`src/rtl/iterative_muldiv.sv`:
```
`default_nettype none
// ============================================================================
// Module      : iterative_muldiv
// Description : RV32M multiply/divide unit. Radix-2 shift-add multiply and
//               restoring divide, one bit per cycle. The divide special cases
//               (b=0 and signed overflow) complete on a fast path. Defining
//               MULDIV_DIV_EN builds the divider; without it, divide opcodes
//               complete immediately with result 0 and illegal set.
// Revision    : 1.0 - initial release
// ============================================================================
module iterative_muldiv #(
    parameter int XLEN = 32
) (
    input  logic            clk,
    input  logic            reset,
    input  logic            start,
    input  logic [2:0]      op,
    input  logic [XLEN-1:0] a,
    input  logic [XLEN-1:0] b,
    output logic            busy,
    output logic            done,
    output logic [XLEN-1:0] result,
    output logic            illegal
);

    localparam int CNT_W = $clog2(XLEN) + 1;
`ifdef MULDIV_DIV_EN
    localparam bit c_DIV_EN = 1'b1;
`else
    localparam bit c_DIV_EN = 1'b0;
`endif
    localparam logic [2:0]      c_OP_MULH   = 3'b001;
    localparam logic [2:0]      c_OP_MULHSU = 3'b010;
    localparam logic [2:0]      c_OP_DIV    = 3'b100;
    localparam logic [2:0]      c_OP_REM    = 3'b110;
    localparam logic [XLEN-1:0] c_MIN_NEG   = {1'b1, {(XLEN-1){1'b0}}};

    typedef enum logic [1:0] {
        S_IDLE = 2'd0,
        S_CALC = 2'd1,
        S_FIX  = 2'd2,
        S_DONE = 2'd3
    } state_t;

    state_t              r_state;
    state_t              w_state_nxt;
    logic [2:0]          r_op;
    logic                r_neg_res;
    logic                r_neg_rem;
    logic [CNT_W-1:0]    r_cnt;
    logic [2*XLEN-1:0]   r_acc;
    logic [XLEN-1:0]     r_opnd;
    logic [XLEN-1:0]     r_result;
    logic                r_illegal;

    logic                w_accept;
    logic                w_sgn_a;
    logic                w_sgn_b;
    logic                w_neg_a;
    logic                w_neg_b;
    logic [XLEN-1:0]     w_abs_a;
    logic [XLEN-1:0]     w_abs_b;
    logic                w_div_zero;
    logic                w_div_ovf;
    logic                w_fast;
    logic [XLEN-1:0]     w_fast_res;
    logic [XLEN:0]       w_mul_sum;
    logic [2*XLEN-1:0]   w_mul_acc;
    logic [2*XLEN-1:0]   w_div_acc;
    logic [2*XLEN-1:0]   w_prod_fix;
    logic [XLEN-1:0]     w_mul_res;
    logic [XLEN-1:0]     w_quo;
    logic [XLEN-1:0]     w_rem;
    logic [XLEN-1:0]     w_fix_res;

    assign result  = r_result;
    assign illegal = r_illegal;

    // Operand conditioning: the iterative core works on magnitudes only
    assign w_sgn_a    = (op == c_OP_MULH) || (op == c_OP_MULHSU) ||
                        (op == c_OP_DIV)  || (op == c_OP_REM);
    assign w_sgn_b    = (op == c_OP_MULH) || (op == c_OP_DIV) || (op == c_OP_REM);
    assign w_neg_a    = w_sgn_a & a[XLEN-1];
    assign w_neg_b    = w_sgn_b & b[XLEN-1];
    assign w_abs_a    = w_neg_a ? -a : a;
    assign w_abs_b    = w_neg_b ? -b : b;
    assign w_div_zero = (b == '0);
    assign w_div_ovf  = w_sgn_b && op[2] && (a == c_MIN_NEG) && (b == '1);
    assign w_fast     = op[2] & (~c_DIV_EN | w_div_zero | w_div_ovf);

    always_comb begin
        w_fast_res = '0;
        if (c_DIV_EN) begin
            if (w_div_zero)
                w_fast_res = op[1] ? a : '1;
            else
                w_fast_res = op[1] ? '0 : a;
        end
    end

    // Multiply: upper half accumulates, lower half holds the shifting multiplier
    assign w_mul_sum = {1'b0, r_acc[2*XLEN-1:XLEN]} + (r_acc[0] ? {1'b0, r_opnd} : '0);
    assign w_mul_acc = {w_mul_sum, r_acc[XLEN-1:1]};

    generate
        if (c_DIV_EN) begin : g_div
            // Upper half is the partial remainder, lower half dividend-in/quotient-out
            logic [XLEN:0] w_diff;
            assign w_diff    = {r_acc[2*XLEN-1:XLEN], r_acc[XLEN-1]} - {1'b0, r_opnd};
            assign w_div_acc = w_diff[XLEN] ? {r_acc[2*XLEN-2:0], 1'b0}
                                            : {w_diff[XLEN-1:0], r_acc[XLEN-2:0], 1'b1};
        end else begin : g_no_div
            assign w_div_acc = '0;
        end
    endgenerate

    assign w_prod_fix = r_neg_res ? -r_acc : r_acc;
    assign w_mul_res  = (r_op[1:0] == 2'b00) ? w_prod_fix[XLEN-1:0] : w_prod_fix[2*XLEN-1:XLEN];
    assign w_quo      = r_neg_res ? -r_acc[XLEN-1:0] : r_acc[XLEN-1:0];
    assign w_rem      = r_neg_rem ? -r_acc[2*XLEN-1:XLEN] : r_acc[2*XLEN-1:XLEN];
    assign w_fix_res  = r_op[2] ? (r_op[1] ? w_rem : w_quo) : w_mul_res;

    always_ff @(posedge clk) begin
        if (reset)
            r_state <= S_IDLE;
        else
            r_state <= w_state_nxt;
    end

    always_comb begin
        w_state_nxt = r_state;
        w_accept    = 1'b0;
        busy        = 1'b0;
        done        = 1'b0;
        case (r_state)
            S_IDLE, S_DONE: begin
                done        = (r_state == S_DONE);
                w_state_nxt = S_IDLE;
                if (start) begin
                    w_accept    = 1'b1;
                    w_state_nxt = w_fast ? S_DONE : S_CALC;
                end
            end
            S_CALC: begin
                busy = 1'b1;
                if (r_cnt == CNT_W'(1))
                    w_state_nxt = S_FIX;
            end
            S_FIX: begin
                busy        = 1'b1;
                w_state_nxt = S_DONE;
            end
            default: w_state_nxt = S_IDLE;
        endcase
    end

    always_ff @(posedge clk) begin
        if (reset) begin
            r_op      <= '0;
            r_neg_res <= 1'b0;
            r_neg_rem <= 1'b0;
            r_cnt     <= '0;
            r_acc     <= '0;
            r_opnd    <= '0;
            r_result  <= '0;
            r_illegal <= 1'b0;
        end else if (w_accept) begin
            r_op      <= op;
            r_neg_res <= w_neg_a ^ w_neg_b;
            r_neg_rem <= w_neg_a;
            r_cnt     <= CNT_W'(XLEN);
            r_opnd    <= op[2] ? w_abs_b : w_abs_a;
            r_acc     <= {{XLEN{1'b0}}, (op[2] ? w_abs_a : w_abs_b)};
            if (w_fast) begin
                r_result  <= w_fast_res;
                r_illegal <= ~c_DIV_EN;
            end
        end else if (r_state == S_CALC) begin
            r_cnt <= r_cnt - CNT_W'(1);
            r_acc <= r_op[2] ? w_div_acc : w_mul_acc;
        end else if (r_state == S_FIX) begin
            r_result  <= w_fix_res;
            r_illegal <= 1'b0;
        end
    end

endmodule
`default_nettype wire

```
`config.mk`:
```
export PLATFORM = asap7
export DESIGN_NAME = iterative_muldiv
export DESIGN_NICKNAME = d
export VERILOG_FILES = /design/src/rtl/iterative_muldiv.sv
export SDC_FILE = /design/constraint.sdc
export NUM_CORES = 1
export LEC_CHECK = 0
export ABC_AREA = 1
export BUFFER_PORTS_ARGS = -buffer_cell BUFx2_ASAP7_75t_R
export CORE_MARGIN = 2.5
export CORE_UTILIZATION = 40
export CORNER = WC
export CTS_CLUSTER_SIZE = 14
export DETAILED_ROUTE_END_ITERATION = 10
export HOLD_SLACK_MARGIN = 15.0
export SETUP_SLACK_MARGIN = 20.0
export SYNTH_ARGS = -nofsm -noshare
export SYNTH_HDL_FRONTEND = slang
export SYNTH_SLANG_ARGS = --single-unit
```
`constraint.sdc`:
```
# times in ps, capacitances in fF
create_clock -name clk -period 670 [get_ports clk]
set_clock_uncertainty 15 [all_clocks]
set_input_delay 100.5 -clock clk [delete_from_list [all_inputs] [get_ports clk]]
set_output_delay 100.5 -clock clk [all_outputs]
set_load 5 [all_outputs]
```
==> results.yml, run 1 <==
drt:
  avgViaCountPerCell: 7.78
  maxUsedRoutingLayer: "M5"
  first_pass_iters: 4
  initialDrtViolationCount: 331
  wl_m2_um: 2810
  routed_wl_um: 7310
  wl_per_cell_um: 2.86
  drcViolationCount: 0
  via_count: 19900
  wl_m4_um: 837
  ant_nets: 0
  wl_m3_um: 3500
critical_path:
  crit_buf_inv: 2
  path_cells: "BUFx5 -> OR3x1 -> NAND2x2 -> NOR2x1 -> NAND2x1 -> NOR2x1 -> AND2x4 -> INVx2 -> OAI21x1 -> AOI21x1 -> NAND2x1 -> AOI21x1"
  setup.worst_path.class: "reg -> reg"
  crit_fanout: 23
  critical_path.top_delay_family: "simple AND/OR/NAND/NOR gates"
  cp_data_arrival_time_ps: 703
  start_kind: "register"
  regToRegStartpoint: "r_acc[0]"
  critPathCaptureType: "register"
  crit_required_ps: 740
  crit_slowest_cell: "DFFHQNx3"
  worstSetupStartpoint: "r_acc[0]"
  critPathMaxStageDelay_ps: 134
synth:
  yosysMostFrequentCell: "AOI21x1"
  synth.area.top_cells: "DFFHQNx1, AOI21x1, NAND2x1"
  ys_seq_area_frac: 0.165
  synth_fa_ha_area_frac: 0.000814
  synth_xor_area_frac: 0.0704
  async_reset_ff_frac: 0
  syn_nets: 2365
  yosys_warnings: 1
  synthSimpleGateAreaFrac: 0.316
  synth_top_area_share: 0.165
  synth_comb_area_leader: "compound AO/OA/AOI/OAI gates"
  ys_ff_latch: 142
  syn_area_um2: 251
  synth_compound_area_frac: 0.354
  syn_avg_cell_area_um2: 0.109
  syn_inst: 2294
  ys.flop_type: "DFFHQNx1"
  ys_top_cells_by_count: "AOI21x1, NAND2x1, INVx1, NOR2x1, OAI21x1"
  yosys.area.top_type: "DFFHQNx1"
  synth.distinct_cells: 38
finish:
  design_area_um2: 267
  fillers: 3233
  final_core_util: 0.435
  diodes: 0
  finalNonFillerCells: 2557
  nets: 2434
  layout-drive-gt1-share: 0.237
  area_delta_synth_final_pct: 6.33
sta:
  slew_headroom: 0.192
  setup_tns_ps: 0
  period_share: 0.945
  worst_pin_slew_ps: 258
  finalHoldViolations: 0
  timing.final.crit_period_ps: 633
  clock.fmax_mhz: 1580
  setup_violations: 0
  drv_slew: 0
  rsz0062_at_grt: "yes"
floorplanning:
  fp.dieArea_um2: 902
  io_pins: 105
  core_um2: 613
  die_h_um: 30.0
  die_w_um: 30.0
  num_rows: 91
  initial_core_util: 0.409
clock_network:
  cts_max_level: 4
  clock_latency_ps: 126
  cts_tree: "done"
  cts_buffers: 17
  clk_pin_slew_worst_paths_ps: 20
  cts_root_buffer: "BUFx8"
  clock-sinks: 142
  cts_buffer_depth: 2
place:
  place_area_um2: 258
  port_buffers: 104
  place_inst: 2516
  hpwl_um: 6140
  gp_congestion: 0.620
run:
  max_cap_violations: 0
global_routing:
  grt_use_total: 0.0961
  grt_max_degree: 54
  grt_first_pass_wirelength_um: 10700
  grt_remaining_overflow: 0
  grt_pass1_vias: 17864
worst_hold_path:
  min_from: "op[2]"
  hold_class: "in -> reg"
power_and_ir_drop:
  pwr-share-seq: 0.226
  p_int_w: 0.000787
  power_frac_comb: 0.607
  finalPower_w: 0.00153
  switching_power_w: 0.000742
  power_density_nw_per_um2: 5750
  pwr-share-clk: 0.168
  leakage_nw: 3240
  p_sw_frac: 0.484
  ir_drop_mv: 2.40
status:
  outcome: "finished, final reports clean"
==> sequential cells by signal, summed over array words and instances (netlist names) <==
| name | cells |
|---|---|
| illegal | 1 |
| r_acc | 64 |
| r_cnt | 6 |
| r_neg_rem | 1 |
| r_neg_res | 1 |
| r_op | 3 |
| r_opnd | 32 |
| r_state | 2 |
| result | 32 |
==> power by group through the flow <==
stage,registers [W],clock network (W),logic [W]
after floorplan,0.000324,0,0.000807
after global placement,0.000350,0,0.000914
after detailed placement,0.000351,0,0.000921
after CTS,0.000344,0.000259,0.000923
after global routing,0.000348,0.000266,0.000968
final,0.000346,0.000257,0.000930
==> path summary, 6_finish.rpt <==
kind / endpoint / slack [ps] / cells after the start
worst max-delay path: r_acc[62] / 37 / 12
worst min-delay path: r_opnd[5] / 24 / 3
worst max register to register: r_acc[62] / 37 / 12
worst min register to register: r_opnd[5] / 79 / 1
==> per-stage QoR <==
step	hold WS [ps]	worst slack, ps
after floorplan	69.8	67.2
after global placement	75.8	51.8
after detailed placement	78.3	39.5
after CTS	15.1	29.3
after global routing	19.1	18.1
final	23.8	36.8
==> worst reg2reg max path: cells and delay by family (launching register included) <==
family                 cells  stage delay [ps]
and+or+nand+nor            7              305
DFF                        1              134
buffers and inverters      2               89
AOI/OAI and AO/OA          3               56
==> per-layer routing <==
layer,global-route usage,vias up
M3,0.191,1130
M6,0,0
M2,0.218,11033
M1,-,7630
M7,0,-
M5,0.0193,0
M4,0.0377,107
==> layout by cell type (no fill, tap or decap), types with 4 or more instances in the layout <==
cell	n
OR4x1	7
BUFx2	158
NOR2x1	222
NAND3x1	37
OAI21x1	201
NAND2x1	310
AO32x1	7
INVx5	5
AOI22x1	14
OR2x2	12
OA21x2	56
AND2x2	94
AO22x1	4
AND4x1	7
AOI21x1	339
XNOR2x2	17
XOR2x2	93
AO21x1	148
OA211x2	12
OAI22x1	4
INVx1	275
BUFx16f	16
BUFx5	5
BUFx6f	5
BUFx3	11
AOI211x1	4
DFFHQNx1	138
OR3x1	30
INVx2	10
NAND2x2	22
NOR3x1	7
AND3x1	52
NOR2x2	30
==> layout make-up <==
| cell class | instances | area [um^2] | share of cell area |
|---|---|---|---|
| Clock buffer | 22 | 6.11 | 0.0229 |
| Clock inverter | 9 | 1.30 | 0.00487 |
| Inverter | 285 | 12.6 | 0.0473 |
| Multi-Input combinational cell | 1739 | 186 | 0.698 |
| Sequential cell | 142 | 41.5 | 0.156 |
| Tap cell | 182 | 5.31 | 0.0199 |
| Timing Repair Buffer | 178 | 13.7 | 0.0515 |
==> cells by family after synthesis <==
kind of cell,Yosys count
and+or+nand+nor,832
xor gates and xnor gates,110
adders and majority gates,1
buffers and inverters,413
DFF,142
AOI/OAI and AO/OA,796
==> timing repair <==
item                                    in CTS  in global routing
gates resized for setup                      0                  2
endpoints found under the hold margin       11                  0
endpoints found under the setup margin       0                  6
hold buffers                                 8                  0
setup buffers                                0                  2
Power figures use the tool's default switching activity.
==> inputs of run 2 (changes only) <==
Settings changed: CORE_UTILIZATION 40 to 28, CTS_CLUSTER_DIAMETER set to 10.
==> run 2 against run 1 <==
  * Sequential share of layout area shrank 0.22 points
  * Hold slack improved by 3.4 ps
  * Utilization fell by 13 points
  * Sequential power is essentially flat
  * Clock power up 7.8%
  * Count of clock-buffer cells in the layout is the same
  * Sequential cell count unchanged
  * Wire length rose by 1.6%
  * Worst setup slack lost 1.4 ps
  * Die area up 35%
  * Critical path depth is the same
  * Combinational power hardly changed
==> results.yml, run 2 (same netlist as run 1, synthesis figures left out) <==
clock_network:
  cts_tree: "done"
  cts_buffers: 17
  cts_root_buffer: "BUFx8"
  cts_buffer_depth: 2
  clk_pin_slew_worst_paths_ps: 21
  clock_latency_ps: 127
  clock-sinks: 142
  cts_max_level: 4
critical_path:
  worstSetupStartpoint: "r_acc[0]"
  r2r_slack_ps: 35
  reg2reg_to: "r_acc[62]"
  setup.worst_path.class: "reg -> reg"
  crit_end: "r_acc[62]"
  critPathMaxStageDelay_ps: 122
  regToRegStartpoint: "r_acc[0]"
  crit_required_ps: 745
  cp_data_arrival_time_ps: 710
  path_cells: "BUFx5 -> OR3x1 -> NAND2x2 -> NOR2x1 -> NAND2x2 -> NOR2x2 -> AND2x4 -> INVx2 -> OAI21x1 -> AOI21x1 -> NAND2x1 -> AOI21x1"
  crit_slowest_cell: "DFFHQNx3"
  ff2ff_path_depth: 12
  crit_fanout: 30
  start_kind: "register"
  critPathCaptureType: "register"
floorplanning:
  fp.dieArea_um2: 1220
  num_rows: 110
  die_h_um: 34.9
  initial_core_util: 0.283
  die_w_um: 34.9
  core_um2: 887
  io_pins: 105
worst_hold_path:
  hold_class: "in -> reg"
  min_from: "a[15]"
sta:
  drv_slew: 0
  timing.final.crit_period_ps: 635
  setup_violations: 0
  setup_tns_ps: 0
  finalHoldViolations: 0
  worst_pin_slew_ps: 257
  slew_headroom: 0.198
  rsz0062_at_grt: "yes"
  period_share: 0.947
  clock.fmax_mhz: 1580
  fin_hold_ws_ps: 27.2
place:
  hpwl_um: 6230
  place_inst: 2610
  port_buffers: 104
  gp_congestion: 0.616
power_and_ir_drop:
  leakage_nw: 3260
  ir_drop_mv: 2.57
  power_density_nw_per_um2: 5730
finish:
  multi_input_area_um2: 186
  layout_commonest_cell: "AOI21x1"
  layout-drive-gt1-share: 0.238
  finalNonFillerCells: 2655
  max_flop_register: "r_acc"
  largest_register_ffs: 64
  fillers: 4408
  diodes: 0
  final_core_util: 0.305
  nets: 2437
  regArea_um2: 41.5
  area_delta_synth_final_pct: 7.85
  most-common-layout-cells: "AOI21x1, NAND2x1, INVx1"
global_routing:
  grt_max_degree: 48
  grt_use_total: 0.0719
  grt_first_pass_wirelength_um: 10800
  grt_pass1_vias: 17243
  grt_remaining_overflow: 0
drt:
  wl_per_cell_um: 2.80
  first_pass_iters: 4
  ant_nets: 0
  avgViaCountPerCell: 7.47
  initialDrtViolationCount: 283
  routed_wl_um: 7420
  drcViolationCount: 0
  via_count: 19836
status:
  outcome: "finished, final reports clean"
run:
  max_cap_violations: 0
==> run 2: cell types whose count changed in the layout (fill, tap and decap cells not counted), moves of 2 or more <==
cell | before | now
CKINVDCx6p67 | 0 | 3
INVx5 | 5 | 1
BUFx10 | 3 | 1
BUFx24 | 0 | 2
INVx6 | 0 | 3
BUFx2 | 158 | 162
CKINVDCx5p33 | 2 | 0
==> run 2: critical path: cells and delay by family (launching register included) <==
kind            cells  cell delay, ps
compound gates      3              56
buf+inv             2              88
simple gates        7             302
flops               1             122
==> run 2: area by class of cell <==
type,instances,area share
Multi-Input combinational cell,1739,0.688
Sequential cell,142,0.153
Timing Repair Buffer,181,0.0514
Inverter,285,0.0467
Tap cell,276,0.0298
Clock buffer,22,0.0243
Clock inverter,10,0.00636
==> run 2: worst min-delay path by stage <==
stage                             to  cells after the start
final                     r_opnd[15]                      4
after global routing      r_opnd[15]                      4
after CTS                 r_opnd[15]                      4
after detailed placement   r_opnd[5]                      1
after global placement     r_opnd[5]                      1
after floorplan            r_opnd[5]                      1
==> run 2: power by group <==
part	switching, W	total, W	internal, W	leakage, nW
registers	0.0000621	0.000343	0.000281	377
clock network	0.000103	0.000277	0.000174	162
logic	0.000580	0.000929	0.000346	2720
==> run 2: stage by stage <==
stage / setup WS, ps / area, um^2 / total power (W)
2_1_floorplan: 67.2 / 251 / 0.00113
5_1_grt: 17.8 / 270 / 0.00160
3_5_place_dp: 50.1 / 261 / 0.00127
6_report: 35.4 / 270 / 0.00155
4_1_cts: 35.4 / 270 / 0.00155
3_3_place_gp: 53.4 / 261 / 0.00127
==> run 2: timing repair <==
action,CTS,global route
endpoints found under the setup margin,0,2
setup buffers,0,1
gates resized for setup,0,0
hold buffers,12,0
endpoints found under the hold margin,19,0
==> run 2: routing by layer <==
layer / part of all wire / track usage / wire length (um) / up-vias
M2: 0.39 / 0.165 / 2930 / 10957
M1: - / - / - / 7637
M4: 0.12 / 0.0323 / 888 / 76
M5: 0.011 / 0.00921 / 78 / 0
M7: 0 / 0 / 0 / -
M3: 0.48 / 0.141 / 3530 / 1166
M6: 0 / 0 / 0 / 0
